## src/rtl/tmr_sipo_receiver.sv

```systemverilog
// tmr_sipo_receiver: triplicated, self-scrubbing serial-to-parallel receiver with valid/ready output
module tmr_sipo_receiver #(
    parameter int width = 8,
    parameter bit lsb_first = 1'b1
) (
    input  logic             clk,
    input  logic             rst,
    input  logic             enable,
    input  logic             start,
    input  logic             serial_in,
    input  logic             out_ready,
    input  logic [2:0]       inj_flip,
    output logic [width-1:0] parallel_out,
    output logic             out_valid,
    output logic             busy,
    output logic             overrun,
    output logic [2:0]       fault
);
    localparam int CW = $clog2(width);
    typedef enum logic {IDLE, SHIFT} state_t;
    state_t           st_q [3];
    logic [CW-1:0]    cnt_q [3];
    logic [width-1:0] sh_q [3];
    state_t           st_v, st_d;
    logic [CW-1:0]    cnt_v, cnt_d;
    logic [width-1:0] sh_v, sh_d, shifted, par_q;
    logic             complete, valid_q, ovr_q;
    logic [2:0]       mis_d, fault_q;
    // Vote the replicas, then derive one shared next state from the voted values
    always_comb begin
        st_v = state_t'((st_q[0] & st_q[1]) | (st_q[0] & st_q[2]) | (st_q[1] & st_q[2]));
        cnt_v = (cnt_q[0] & cnt_q[1]) | (cnt_q[0] & cnt_q[2]) | (cnt_q[1] & cnt_q[2]);
        sh_v = (sh_q[0] & sh_q[1]) | (sh_q[0] & sh_q[2]) | (sh_q[1] & sh_q[2]);
        shifted = lsb_first ? {serial_in, sh_v[width-1:1]} : {sh_v[width-2:0], serial_in};
        complete = enable && st_v == SHIFT && cnt_v == CW'(width - 1);
        st_d = (enable && st_v == IDLE && start) ? SHIFT : complete ? IDLE : st_v;
        sh_d = (enable && (st_v == SHIFT || start)) ? shifted : sh_v;
        cnt_d = !enable ? cnt_v : st_v == IDLE ? (start ? CW'(1) : cnt_v) : complete ? '0 : cnt_v + CW'(1);
        mis_d = '0;
        for (int i = 0; i < 3; i++)
            mis_d[i] = st_q[i] != st_v || cnt_q[i] != cnt_v || sh_q[i] != sh_v;
    end
    // Rewrite every replica from the vote; test injection flips bit 0 after correction
    always_ff @(posedge clk) begin
        for (int i = 0; i < 3; i++) begin
            st_q[i] <= rst ? IDLE : st_d;
            cnt_q[i] <= rst ? '0 : cnt_d;
            sh_q[i] <= rst ? '0 : sh_d ^ {{(width-1){1'b0}}, inj_flip[i]};
        end
        fault_q <= rst ? 3'b000 : mis_d;
    end
    // Output holding register with valid/ready handshake and sticky overrun
    always_ff @(posedge clk) begin
        if (rst) begin
            par_q <= '0;
            valid_q <= 1'b0;
            ovr_q <= 1'b0;
        end else if (complete) begin
            if (!valid_q || out_ready) begin
                par_q <= shifted;
                valid_q <= 1'b1;
            end else begin
                ovr_q <= 1'b1;
            end
        end else if (valid_q && out_ready) begin
            valid_q <= 1'b0;
        end
    end
    assign parallel_out = par_q;
    assign out_valid = valid_q;
    assign busy = st_v == SHIFT;
    assign overrun = ovr_q;
    assign fault = fault_q;
endmodule

```

## config.mk

```make
export PLATFORM = ihp-sg13g2
export DESIGN_NAME = tmr_sipo_receiver
export DESIGN_NICKNAME = d
export VERILOG_FILES = /design/src/rtl/tmr_sipo_receiver.sv
export SDC_FILE = /design/constraint.sdc
export NUM_CORES = 1
export LEC_CHECK = 0
export ABC_AREA = 1
export BUFFER_PORTS_ARGS = -buffer_cell sg13g2_buf_2
export CAP_MARGIN = 20
export CORE_MARGIN = 24
export CORE_UTILIZATION = 55
export DETAILED_ROUTE_END_ITERATION = 10
export PLACE_DENSITY = 0.8
export SETUP_SLACK_MARGIN = 0.02
export SLEW_MARGIN = 10
export SYNTH_ARGS = -nofsm -noshare
export SYNTH_HDL_FRONTEND = slang
export SYNTH_SLANG_ARGS = --single-unit
```

## constraint.sdc

```tcl
create_clock -name clk -period 1.3 [get_ports clk]
set_clock_uncertainty 0.1 [all_clocks]
set_input_delay 0.065 -clock clk [delete_from_list [all_inputs] [get_ports clk]]
set_output_delay 0.065 -clock clk [all_outputs]
set_load 0.02 [all_outputs]
```

* Word-level counts from Yosys, hierarchy flattened
Memory sizes are Yosys's and may differ from the RTL's.
Cells that the tools add are included.
** Word-level totals
- Bits in registers :: 13
- Bits in latches :: 0
- Bits in writable memories :: 36
- Memory bits (read-only) :: 0
- Input bits :: 9
- Output and inout bits :: 14
- Word-level logic and storage cells :: 73
- Memories kept :: 3
** Operators by class
- $add $sub $neg :: 1
- $mul :: 0
- Divide/modulo/power cells :: 0
- Magnitude comparators :: 0
- Eq/ne operators :: 11
- Shift operators :: 0
- Multiplexer cells :: 15
- Bitwise operators :: 20
- Reduce and logical (&&, ||, !) cells :: 19
** Memory list
- sh_q :: words 3, bits a word 8, read ports 3, clocked after memory_dff 0, write ports 3, line 23 : logic [width-1:0] sh_q [3];
- cnt_q :: words 3, bits a word 3, read ports 3, clocked after memory_dff 0, write ports 3, line 22 : logic [CW-1:0] cnt_q [3];
- st_q :: words 3, bits a word 1, read ports 3, clocked after memory_dff 0, write ports 3, line 21 : state_t st_q [3];
** Operator list (number)
- $mux W8 :: 4
- $and A8 B8 Y8 :: 3
- $ne A8 B8 Y1 :: 3
- $xor A8 B1 Y8 :: 3
- $or A8 B8 Y8 :: 2
- $mux W3 :: 5
- $and A3 B3 Y3 :: 3
- $ne A3 B3 Y1 :: 3
- $logic_or A1 B1 Y1 :: 8
- $logic_and A1 B1 Y1 :: 6
- $mux W1 :: 6
- $or A3 B3 Y3 :: 2
- $reduce_and A2 Y1 :: 3
- $add A3 B1 Y3 const B :: 1
- $and A1 B1 Y1 :: 3
- $eq A3 B3 Y1 const B :: 1
- $ne A1 B1 Y1 :: 3
- $ne A2 B1 Y1 const B :: 1
- $not A1 Y1 :: 2
- $or A1 B1 Y1 :: 2
- $reduce_bool A2 Y1 :: 1
- $logic_not A1 Y1 :: 1

* Longest topological paths before layout
Gate-level depths: netlist (run 1).
- Depth after elaboration :: 9
- Gate-level depth with buffers :: 7
- Mapped depth without buffers :: 7

* Worst setup path after synthesis (run 1)
No wires, ideal clock.
- Kind :: register to register
- From :: mem st_q[0][1] (netlist name)
- To :: reg par_q[0], in the netlist parallel_out[0]
- Library setup time :: 0.127 ns
- Data arrival time :: 0.714 ns
- Required time :: 1.073 ns
- Path slack :: 0.359 ns
- Cell stages (with the launch flop) :: 8
- Clock period less this slack :: 0.941 ns
- Cell sequence :: dfrbpq_1 > nand2_2 > inv_1 > nand3_1 > buf_4 > inv_8 > nor2_2 > nor3_2
** RTL lines
- start: declaration :: line 21
- end signal: assignment :: line 60 : par_q <= shifted;
- end: declaration :: line 26 : logic [width-1:0] sh_v, sh_d, shifted, par_q;

* Final worst setup path (run 1)
- From :: in enable
- To :: reg ovr_q, in the netlist overrun
** Between the ends
- Longest elaborated chain between the ends :: 3
** RTL lines
- start: declaration :: line 8 : input logic enable,
- $logic_and A1 B1 Y1 (2 in a row) :: line 35 : complete = enable && st_v == SHIFT && cnt_v == CW'(width - 1);
- $reduce_and A2 Y1 (no line)
- end signal: assignment :: line 57 : ovr_q <= 1'b0;
- end signal: assignment :: line 63 : ovr_q <= 1'b1;
- end: declaration :: line 27 : logic complete, valid_q, ovr_q;
No other way between the ends.
A chain may end at the register's enable or synchronous reset.

==> results of run 1 <==
-- worst max-delay path, cell delays in order --
cell	delay (ps)
sg13g2_dlygate4sd3_1	350
sg13g2_buf_2	90
sg13g2_nand2_2	80
sg13g2_inv_1	70
sg13g2_nand4_1	120
sg13g2_a21oi_1	90
sg13g2_dlygate4sd3_1	390
-- registers in the layout, indices dropped and copies added, names as in the netlist --
name,flops
sh_q,10
parallel_out,8
cnt_q,3
fault,3
out_valid,1
overrun,1
st_q,1
-- worst max path at each step --
stage	to	slack [ps]	cells after the start
2_1_floorplan	parallel_out[0]$_SDFFE_PP0P_	360	7
3_3_place_gp	parallel_out[6]$_SDFFE_PP0P_	240	6
3_5_place_dp	parallel_out[0]$_SDFFE_PP0P_	220	7
4_1_cts	overrun$_SDFFE_PP0P_	100	7
5_1_grt	overrun$_SDFFE_PP0P_	20	7
6_report	overrun$_SDFFE_PP0P_	40	7
-- final cells by class --
class                           count  area, sq um  share of cell area (%)
Inverter                           18          120                    4.12
Tie cell                           27          196                    6.75
Multi-Input combinational cell     86          836                    28.8
Sequential cell                    27         1320                    45.6
Clock buffer                        5         45.4                    1.56
Timing Repair Buffer               35          376                    12.9
Clock inverter                      1         5.44                   0.188
-- stage by stage --
| stage | power [mW] | util, % |
|---|---|---|
| 3_3_place_gp | 1.30 | 69.0 |
| 5_1_grt | 1.60 | 74.1 |
| 4_1_cts | 1.55 | 74.0 |
| 6_report | 1.54 | 74.1 |
| 3_5_place_dp | 1.30 | 69.0 |
| 2_1_floorplan | 1.27 | - |
-- logic make-up after synthesis --
| family | count (synthesis) | share of synthesized area [%] |
|---|---|---|
| buf+inv | 22 | 7.37 |
| other cells | 1 | 0.310 |
| compound gates | 26 | 10.6 |
| flops | 27 | 56.6 |
| simple gates | 60 | 25.2 |
-- cells in the mapped netlist (all sizes together) --
| cell | n | area (sq um) |
|---|---|---|
| dfrbpq | 27 | 1320 |
| nor2 | 21 | 181 |
| inv | 18 | 120 |
| nand2 | 15 | 123 |
| a21oi | 14 | 132 |
| nor3 | 11 | 165 |
| o21ai | 11 | 99.8 |
| nand3 | 7 | 63.5 |
| buf | 4 | 52.6 |
| nor2b | 3 | 27.2 |
| nand2b | 2 | 18.1 |
| a221oi | 1 | 14.5 |
| nand4 | 1 | 10.9 |
| tiehi | 1 | 7.26 |
-- routing by layer --
| metal | track usage, % | vias up | wire (um) |
|---|---|---|---|
| Metal4 | 0 | 0 | 86 |
| Metal3 | 6.53 | 16 | 1450 |
| Metal1 | - | 561 | - |
| Metal2 | 11.2 | 406 | 2120 |
| Metal5 | 0 | - | 0 |
-- report_power, final --
| group | switching (mW) | internal, mW |
|---|---|---|
| combinational | 0.0719 | 0.0504 |
| sequential | 0.0159 | 1.16 |
| clock | 0.160 | 0.0797 |
| total | 0.247 | 1.29 |
-- timing repair --
item / in CTS / in global routing
setup endpoints to repair: 0 / 1
hold buffers: 9 / 0
hold endpoints to repair: 11 / 0
gates resized for setup: 0 / 1
==> Flow_metrics.wiki, run 1 <==
{| class="wikitable"
! Metric !! Value
|-
| Status || completed
|-
| Initial antenna violation count || 0
|-
| Max-fanout violation count || 0
|-
| WHS || ~210 ps
|-
| Startpoint of the lowest-slack hold path || parallel_out[4]$_SDFFE_PP0P_
|-
| Synthesized area per cell || ~17 sq um
|-
| Setup TNS || 0 ps
|-
| Post-layout minimum cycle time || 1260 ps
|-
| Least setup slack across all paths after layout || between 40 and 50 ps
|-
| Top-Level Pins || 23
|-
| Max rail drop VDD || about 0.0041 V
|-
| Endpoint type of the worst setup path || flip-flop
|-
| Via count of the first global-routing pass || approximately 1.0k
|-
| Well Taps || 0
|-
| Proportion of layout cells with a drive suffix above 1 || between 20% and 30%
|-
| Fmax achieved || 0.795 GHz
|-
| FP Rows || 16
|-
| Post-place setup slack || ~220 ps
|-
| Fill count || 189
|-
| CTS tree || built
|-
| Startpoint kind of the worst setup timing path || input pin
|-
| Kind of critical path || in -> reg
|-
| Final antenna-violating net count || 0
|-
| Drt first pass iters || 4
|-
| Via density per instance || a little under 5
|-
| Hold Violations, Final || 0
|-
| Relative slew margins || about nine tenths
|-
| Final Routed Wirelength || roughly 3700 um
|-
| Cell area after layout || about 2900 sq um
|-
| Launching element of the worst setup path || enable
|-
| Vias || approximately 980
|-
| Die outline area || around 13000 sq um
|-
| Fin cells || between 150 and 200
|-
| Antenna Diode Count || 0
|-
| Hold Path Class || reg -> reg
|-
| Final Net Count || approximately 210
|-
| Synthesized netlist cell count || 136
|-
| CP Data Arrival Time || approximately 1300 ps
|-
| Clock-pin slew on the worst setup and hold paths || 80 ps
|-
| Core footprint || roughly 3900 sq um
|-
| Post-detailed-placement cell area || about 2700 sq um
|-
| Area delta synth->final || 24.1%
|-
| # Post-CTS Setup Buffers || 0
|-
| Count of cells along the worst register-to-register path || 5
|-
| Total congestion overflow after global routing || 0
|-
| Mapped Area || roughly 2300 sq um
|-
| Count of cell types in the netlist || 23
|-
| Crit Path Max Fanout || 4
|-
| DIE WIDTH || about 110 um
|-
| Maximum number of pins on one net before global-route repair || 9
|-
| Flop and latch count out of synthesis || 27
|-
| Placed Cells incl. Taps || approximately 180
|-
| Longest Clk Path Bufs || 2
|-
| DIE HEIGHT || around 110 um
|-
| Port buffer count || 22
|-
| Count of max-cap constraint violations || 0
|-
| Max H-tree Level || 2
|-
| Total track usage || roughly 4.3%
|-
| TritonCTS Sinks || 27
|-
| Final worst-path cycle share || a little over nine tenths
|-
| Worst Hold End || parallel_out[4]$_SDFFE_PP0P_
|-
| Routability Congestion || 0.503
|-
| Latest clock arrival within the worst-skew pair || between 200 and 250 ps
|-
| R2r startpoint || cnt_q[0][6]$_SDFFE_PP0P_
|-
| Power density cells || roughly 530 nW/um^2
|-
| Hold Path Depth || 2
|-
| Total number of yosys warnings || 4
|-
| Number of buffers added by the clock tree synthesis step || 5
|-
| Final number of setup-violating endpoints || 0
|-
| Leakage power of the design || approximately 78 nW
|-
| Number of DRC markers in iteration 0 || 53
|-
| Initial core utilization || around three fifths
|-
| Slack of the worst reg-to-reg path || 80 ps
|-
| First-pass GRT wire length || around 5900 um
|-
| Residual DRC || 0
|-
| Number of slew-limit violations in the final report || 0
|-
| Clock root buffer master || sg13g2_buf_2
|-
| Setup repair after global routing missed its margin || false
|-
| Worst-margin pin slew || around 230 ps
|-
| Required time of the worst setup path || about 1300 ps
|-
| Wire length per cell after detailed routing || 18.4 um
|-
| Register area share after synthesis || 56.6%
|-
| Most frequent cells in the layout || sg13g2_buf_2, sg13g2_tiehi, sg13g2_dfrbpq_1
|-
| Critical register-to-register path endpoint || overrun$_SDFFE_PP0P_
|-
| Half-perimeter wire length after placement || about 2900 um
|}
No activity file was read; power rests on OpenSTA's default activity.
==> run 2, diff against run 1 <==
--- a/config.mk
+++ b/config.mk
@@ -8,10 +8,9 @@
 export ABC_AREA = 1
 export BUFFER_PORTS_ARGS = -buffer_cell sg13g2_buf_2
 export CAP_MARGIN = 20
-export CORE_MARGIN = 24
 export CORE_UTILIZATION = 55
 export DETAILED_ROUTE_END_ITERATION = 10
-export PLACE_DENSITY = 0.8
+export PLACE_DENSITY = 0.92
 export SETUP_SLACK_MARGIN = 0.02
 export SLEW_MARGIN = 10
 export SYNTH_ARGS = -nofsm -noshare
==> run 2 against run 1 <==
Effect of this change: via count increased by 0.41%; count of clock-buffer cells in the layout unchanged; sequential power about the same; critical path depth did not move; highest routed layer unchanged; cell area decreased by 0.62%; register-to-register slack better by 30 ps; first-iteration DRC count grew 1.9%; largest cell class unchanged; non-clock buffer count shrank 1; worst setup slack gained 30 ps; global-route usage up 1.3 points; combinational power hardly changed; die area decreased by 22%.
==> Flow_metrics.wiki, run 2 (same netlist as run 1, synthesis figures left out) <==
{| class="wikitable"
! Metric !! Value
|-
| Status || completed
|-
| Kind of critical path || in -> reg
|-
| Placed Cells incl. Taps || 184 (unchanged)
|-
| Maximum number of pins on one net before global-route repair || 9 (unchanged)
|-
| DIE HEIGHT || 100 um (-11%)
|-
| Final Routed Wirelength || 3600 um (-1.5%)
|-
| Routability Congestion || 0.487 (-3.1%)
|-
| Residual DRC || 0 (unchanged)
|-
| Max rail drop VDD || 0.00751 V (+82%)
|-
| DIE WIDTH || 100 um (-11%)
|-
| Hold Path Depth || 3 (+1)
|-
| Proportion of layout cells with a drive suffix above 1 || 26.8% (-0.37 points)
|-
| Setup TNS || 0 ps (unchanged)
|-
| Relative slew margins || 91.3% (+0.54 points)
|-
| TritonCTS Sinks || 27 (unchanged)
|-
| Well Taps || 0 (unchanged)
|-
| Worst-margin pin slew || 219 ps (-13.5 ps)
|-
| Register with the most flip-flops || sh_q
|-
| Number of slew-limit violations in the final report || 0 (unchanged)
|-
| Required time of the worst setup path || 1290 ps (about the same)
|-
| Cell-by-cell listing of the critical path || dlygate4sd3_1, buf_2, nand2_2, inv_1, nand4_1, a21oi_1, dlygate4sd3_1
|-
| Power density cells || 534 nW/um^2 (+0.92%)
|-
| Critical register-to-register path endpoint || overrun$_SDFFE_PP0P_
|-
| Vias || 987 (+0.41%)
|-
| Metal3 Routed Length || 1360 um (-6.2%)
|-
| CP dominant cell by count || sg13g2_dlygate4sd3_1
|-
| Wire length on Metal4 || 97 um (+13%)
|-
| Worst Hold End || sh_q[0][8]$_SDFF_PP0_
|-
| Area delta synth->final || 23.4%
|-
| Final worst-path cycle share || 94.5% (-2.3 points)
|-
| Max-fanout violation count || 0 (unchanged)
|-
| Max reg flops || 10 (unchanged)
|-
| Hold Violations, Final || 0 (unchanged)
|-
| Slowest cell on the critical path || sg13g2_dlygate4sd3_1
|-
| First-pass GRT wire length || 6080 um (+3.0%)
|-
| Clock-pin slew on the worst setup and hold paths || 70 ps (about the same)
|-
| Latest clock arrival within the worst-skew pair || 210 ps (about the same)
|-
| Fmax achieved || 0.814 GHz (+2.4%)
|-
| Combined area of the multi-input logic cells || 836 sq um (unchanged)
|-
| Final antenna-violating net count || 0 (unchanged)
|-
| Top-Level Pins || 23 (unchanged)
|-
| Endpoint type of the worst setup path || flip-flop
|-
| Metal2 routed wirelength after detailed routing || 2150 um (+1.2%)
|-
| Die outline area || 10000 sq um (-22%)
|-
| Wire length per cell after detailed routing || 18.2 um (-0.95%)
|-
| Fill count || 187 (-1.1%)
|-
| Antenna Diode Count || 0 (unchanged)
|-
| Drt first pass iters || 4 (unchanged)
|-
| Number of buffers added by the clock tree synthesis step || 5 (unchanged)
|-
| Final number of setup-violating endpoints || 0 (unchanged)
|-
| Setup repair after global routing missed its margin || false
|-
| Total track usage || 5.61% (+1.3 points)
|-
| Count of cells along the worst register-to-register path || 5 (unchanged)
|-
| Longest Clk Path Bufs || 2 (unchanged)
|-
| Hold Path Class || in -> reg
|-
| Number of DRC markers in iteration 0 || 54 (+1.9%)
|-
| Area used by sequential logic in the layout || 1320 sq um (-0.14%)
|-
| Leakage power of the design || 80.1 nW (+3.0%)
|-
| FP Rows || 16 (unchanged)
|-
| Count of max-cap constraint violations || 0 (unchanged)
|-
| Total congestion overflow after global routing || 0 (unchanged)
|-
| Max H-tree Level || 2 (unchanged)
|-
| Initial antenna violation count || 0 (unchanged)
|-
| Post-layout minimum cycle time || 1230 ps (-29.6 ps)
|-
| Fin cells || 198 (-0.50%)
|-
| Startpoint of the lowest-slack hold path || inj_flip[1]
|-
| Post-cts repair resize count || 0 (unchanged)
|-
| Clock root buffer master || sg13g2_buf_2
|-
| Slack of the worst reg-to-reg path || 110 ps (+30 ps)
|-
| Via count of the first global-routing pass || 1032 (+2.5%)
|-
| Launching element of the worst setup path || enable
|-
| Initial core utilization || 59.7% (unchanged)
|-
| Startpoint kind of the worst setup timing path || input pin
|-
| CTS tree || built
|-
| Port buffer count || 22 (unchanged)
|-
| Most frequent cells in the layout || sg13g2_buf_2, sg13g2_dfrbpq_1, sg13g2_tiehi
|-
| Core footprint || 3920 sq um (unchanged)
|-
| Via density per instance || 4.98 (+0.91%)
|-
| R2r startpoint || cnt_q[0][6]$_SDFFE_PP0P_
|-
| Half-perimeter wire length after placement || 2790 um (-2.3%)
|-
| Final Net Count || 208 (-0.48%)
|-
| CP Data Arrival Time || 1220 ps (-30 ps)
|-
| Crit Path Max Fanout || 4 (unchanged)
|-
| Longest individual stage delay on the worst path || 370 ps (-20 ps)
|}
==> run 2: changes by cell type in the layout (fill, tap and decap cells not counted) <==
| cell | change |
|---|---|
| sg13g2_dfrbpq_2 | -1 |
| sg13g2_dlygate4sd3_1 | -1 |
| sg13g2_dfrbpq_1 | +1 |
==> run 2: critical path: cells and delay by family <==
kind / cells / cell delay (ps)
buffers and inverters: 4 / 880
and+or+nand+nor: 2 / 200
AOI/OAI and AO/OA: 1 / 80
==> run 2: report_power, final <==
group	internal, mW	switching, mW
Clock	0.0799	0.166
Sequential	1.16	0.0159
Combinational	0.0488	0.0726
==> run 2: area by class of cell <==
class / count / area share (%)
Inverter: 18 / 4.15
Timing Repair Buffer: 34 / 12.5
Multi-Input combinational cell: 86 / 29.0
Clock buffer: 5 / 1.57
Sequential cell: 27 / 45.8
Clock inverter: 1 / 0.189
Tie cell: 27 / 6.79
==> run 2: what timing repair did <==
action                                  4_1_cts  5_1_grt
endpoints found under the setup margin        0        1
setup buffers                                 0        0
hold buffers                                  8        0
hold endpoints to repair                     10        0
==> run 2: layer usage <==
layer | global-route usage (%) | part of all wire, % | up-vias
Metal1 | - | - | 559
Metal2 | 16.0 | 60 | 406
Metal3 | 7.50 | 38 | 22
Metal4 | 0 | 2.7 | 0
Metal5 | 0 | 0 | -
==> run 2: through the flow <==
step	instance area (sq um)	util (%)	setup WS, ps	power (mW)	hold slack [ps]
after floorplan	2530	-	359	1.27	21.3
after global placement	2700	69.0	260	1.29	134
after detailed placement	2700	69.0	215	1.30	135
after CTS	2880	73.6	93.7	1.54	9.56
after global routing	2880	73.6	20.7	1.59	14.6
final	2880	73.6	71.2	1.54	21.1
==> run 2: worst max path at each step <==
stage | endpoint | slack, ps | cells past startpoint
6_report | overrun$_SDFFE_PP0P_ | 70 | 7
4_1_cts | overrun$_SDFFE_PP0P_ | 90 | 7
3_3_place_gp | parallel_out[0]$_SDFFE_PP0P_ | 260 | 6
5_1_grt | overrun$_SDFFE_PP0P_ | 20 | 7
3_5_place_dp | parallel_out[1]$_SDFFE_PP0P_ | 210 | 6
2_1_floorplan | parallel_out[0]$_SDFFE_PP0P_ | 360 | 7
==> run 3, diff against run 2 <==
--- a/config.mk
+++ b/config.mk
@@ -8,9 +8,9 @@
 export ABC_AREA = 1
 export BUFFER_PORTS_ARGS = -buffer_cell sg13g2_buf_2
 export CAP_MARGIN = 20
-export CORE_UTILIZATION = 55
+export CORE_UTILIZATION = 35
 export DETAILED_ROUTE_END_ITERATION = 10
-export PLACE_DENSITY = 0.92
+export PLACE_DENSITY = 0.67
 export SETUP_SLACK_MARGIN = 0.02
 export SLEW_MARGIN = 10
 export SYNTH_ARGS = -nofsm -noshare
==> run 3 against run 2 <==
Effect of this change: global-route usage down 1.9 points; critical path depth is the same; cell count up 0.51%; wire length down 6.7%; sequential power hardly changed; highest routed layer unchanged; count of clock-buffer cells in the layout is the same; largest cell class unchanged.
==> Flow_metrics.wiki, run 3 (same netlist as run 1, synthesis figures left out) <==
{| class="wikitable"
! Metric !! Value
|-
| Metal2 routed wirelength after detailed routing || 2150 um (unchanged)
|-
| Required time of the worst setup path || 1280 ps (about the same)
|-
| Setup repair after global routing missed its margin || false
|-
| FP Rows || 21 (+5)
|-
| Status || completed
|-
| Wire length on Metal4 || 10 um (-90%)
|-
| Most frequent cells in the layout || sg13g2_dfrbpq_1, sg13g2_tiehi, sg13g2_buf_2
|-
| Via density per instance || 4.76 (-4.4%)
|-
| Final antenna-violating net count || 0 (unchanged)
|-
| Max rail drop VDD || 0.00339 V (-55%)
|-
| Endpoint type of the worst setup path || flip-flop
|-
| # Post-CTS Setup Buffers || 0 (unchanged)
|-
| Kind of critical path || in -> reg
|-
| Well Taps || 0 (unchanged)
|-
| Hold Violations, Final || 0 (unchanged)
|-
| Fmax achieved || 0.815 GHz (+0.16%)
|-
| Hold Path Class || reg -> reg
|-
| Count of max-cap constraint violations || 0 (unchanged)
|-
| DIE HEIGHT || 117 um (+17%)
|-
| Relative slew margins || 91.4% (+0.15 points)
|-
| Final worst-path cycle share || 94.4% (-0.15 points)
|-
| Worst-margin pin slew || 215 ps (-3.66 ps)
|-
| Fill count || 399 (+110%)
|-
| Startpoint kind of the worst setup timing path || input pin
|-
| Area delta synth->final || 25.2%
|-
| Final number of setup-violating endpoints || 0 (unchanged)
|-
| Total track usage || 3.66% (-1.9 points)
|-
| DIE WIDTH || 117 um (+17%)
|-
| Initial core utilization || 36.3% (-23 points)
|-
| Leakage power of the design || 232 nW (+190%)
|-
| Slack of the worst reg-to-reg path || 140 ps (+30 ps)
|-
| Clock-pin slew on the worst setup and hold paths || 50 ps (-20 ps)
|-
| Count of cells along the worst register-to-register path || 5 (unchanged)
|-
| Die outline area || 13600 sq um (+36%)
|-
| Final Net Count || 209 (+0.48%)
|-
| Initial antenna violation count || 0 (unchanged)
|-
| Setup TNS || 0 ps (unchanged)
|-
| Core footprint || 6440 sq um (+64%)
|-
| Total congestion overflow after global routing || 0 (unchanged)
|-
| Number of DRC markers in iteration 0 || 27 (-50%)
|-
| Metal3 Routed Length || 1200 um (-11%)
|-
| Half-perimeter wire length after placement || 2610 um (-6.6%)
|-
| End point of the critical path || overrun$_SDFFE_PP0P_
|-
| Cell area after layout || 2930 sq um (+1.5%)
|-
| Post-layout minimum cycle time || 1230 ps (-1.94 ps)
|-
| Proportion of layout cells with a drive suffix above 1 || 26.6% (-0.13 points)
|-
| TritonCTS Sinks || 27 (unchanged)
|-
| Post-cts repair resize count || 0 (unchanged)
|-
| Vias || 948 (-4.0%)
|-
| Latest clock arrival within the worst-skew pair || 200 ps (about the same)
|-
| Via count of the first global-routing pass || 979 (-5.1%)
|-
| CP Data Arrival Time || 1210 ps (about the same)
|-
| First-pass GRT wire length || 5590 um (-8.1%)
|-
| Number of slew-limit violations in the final report || 0 (unchanged)
|-
| Critical register-to-register path endpoint || overrun$_SDFFE_PP0P_
|-
| Post-detailed-placement cell area || 2700 sq um (unchanged)
|-
| WHS || 210 ps (+189 ps)
|-
| Longest Clk Path Bufs || 2 (unchanged)
|-
| Max-fanout violation count || 0 (unchanged)
|-
| Clock root buffer master || sg13g2_buf_4
|-
| Final Core Density || 45.5% (-28 points)
|-
| Crit Path Max Fanout || 4 (unchanged)
|-
| Antenna Diode Count || 0 (unchanged)
|-
| Routability Congestion || 0.442 (-9.2%)
|-
| R2r startpoint || st_q[0][1]$_SDFF_PP0_
|-
| Power density cells || 552 nW/um^2 (+3.3%)
|-
| Residual DRC || 0 (unchanged)
|-
| CTS tree || built
|-
| Maximum number of pins on one net before global-route repair || 9 (unchanged)
|-
| Register with the most flip-flops || sh_q
|-
| Max reg flops || 10 (unchanged)
|-
| Final Routed Wirelength || 3360 um (-6.7%)
|-
| Top-Level Pins || 23 (unchanged)
|-
| Drt first pass iters || 3 (-1)
|-
| Port buffer count || 22 (unchanged)
|-
| Number of buffers added by the clock tree synthesis step || 5 (unchanged)
|-
| Launching element of the worst setup path || enable
|-
| Wire length per cell after detailed routing || 16.9 um (-7.2%)
|-
| Max H-tree Level || 2 (unchanged)
|}
-- run 3: worst min path at each step --
stage,cells after the start,to,start
after floorplan,1,parallel_out[2]$_SDFFE_PP0P_,rst
after global placement,2,overrun$_SDFFE_PP0P_,rst
after detailed placement,2,overrun$_SDFFE_PP0P_,rst
after CTS,2,sh_q[0][22]$_SDFFE_PP0P_,sh_q[0][22]$_SDFFE_PP0P_
after global routing,2,parallel_out[3]$_SDFFE_PP0P_,parallel_out[3]$_SDFFE_PP0P_
final,2,parallel_out[3]$_SDFFE_PP0P_,parallel_out[3]$_SDFFE_PP0P_
-- run 3: repair_timing --
item,CTS,global route
hold buffers,9,0
endpoints found under the setup margin,0,0
hold endpoints to repair,9,0
-- run 3: area by class of cell --
cell class                      count  area [sq um]  share of cell area, %
Clock buffer                        5          72.6                   2.48
Sequential cell                    27          1320                   45.2
Timing Repair Buffer               35           376                   12.8
Tie cell                           27           196                   6.69
Multi-Input combinational cell     86           836                   28.6
Clock inverter                      1          5.44                  0.186
Inverter                           18           120                   4.09
-- run 3: critical path: stages --
cell and delay [ps]:
sg13g2_dlygate4sd3_1 340, sg13g2_buf_2 80, sg13g2_nand2_2 80, sg13g2_inv_1 70, sg13g2_nand4_1 120, sg13g2_a21oi_1 80
sg13g2_dlygate4sd3_1 370
-- run 3: per-layer routing --
layer	GRT usage, %	share of wire, %	up-vias
Metal5	0	0	-
Metal3	5.10	36	2
Metal4	0	0.30	0
Metal1	-	-	561
Metal2	10.2	64	385
-- run 3: where the power goes --
| part | internal, mW | switching [mW] |
|---|---|---|
| Sequential | 1.17 | 0.0153 |
| Clock | 0.144 | 0.168 |
| Combinational | 0.0504 | 0.0708 |
| Total | 1.36 | 0.255 |
-- run 3: metrics by stage --
step / cells / setup WS [ps] / power (mW)
global placement: 184 / 234 / 1.30
floorplan: 162 / 359 / 1.27
finish: 199 / 73.2 / 1.62
global route: 199 / 30.6 / 1.68
detailed placement: 184 / 218 / 1.30
CTS: 199 / 89.4 / 1.62
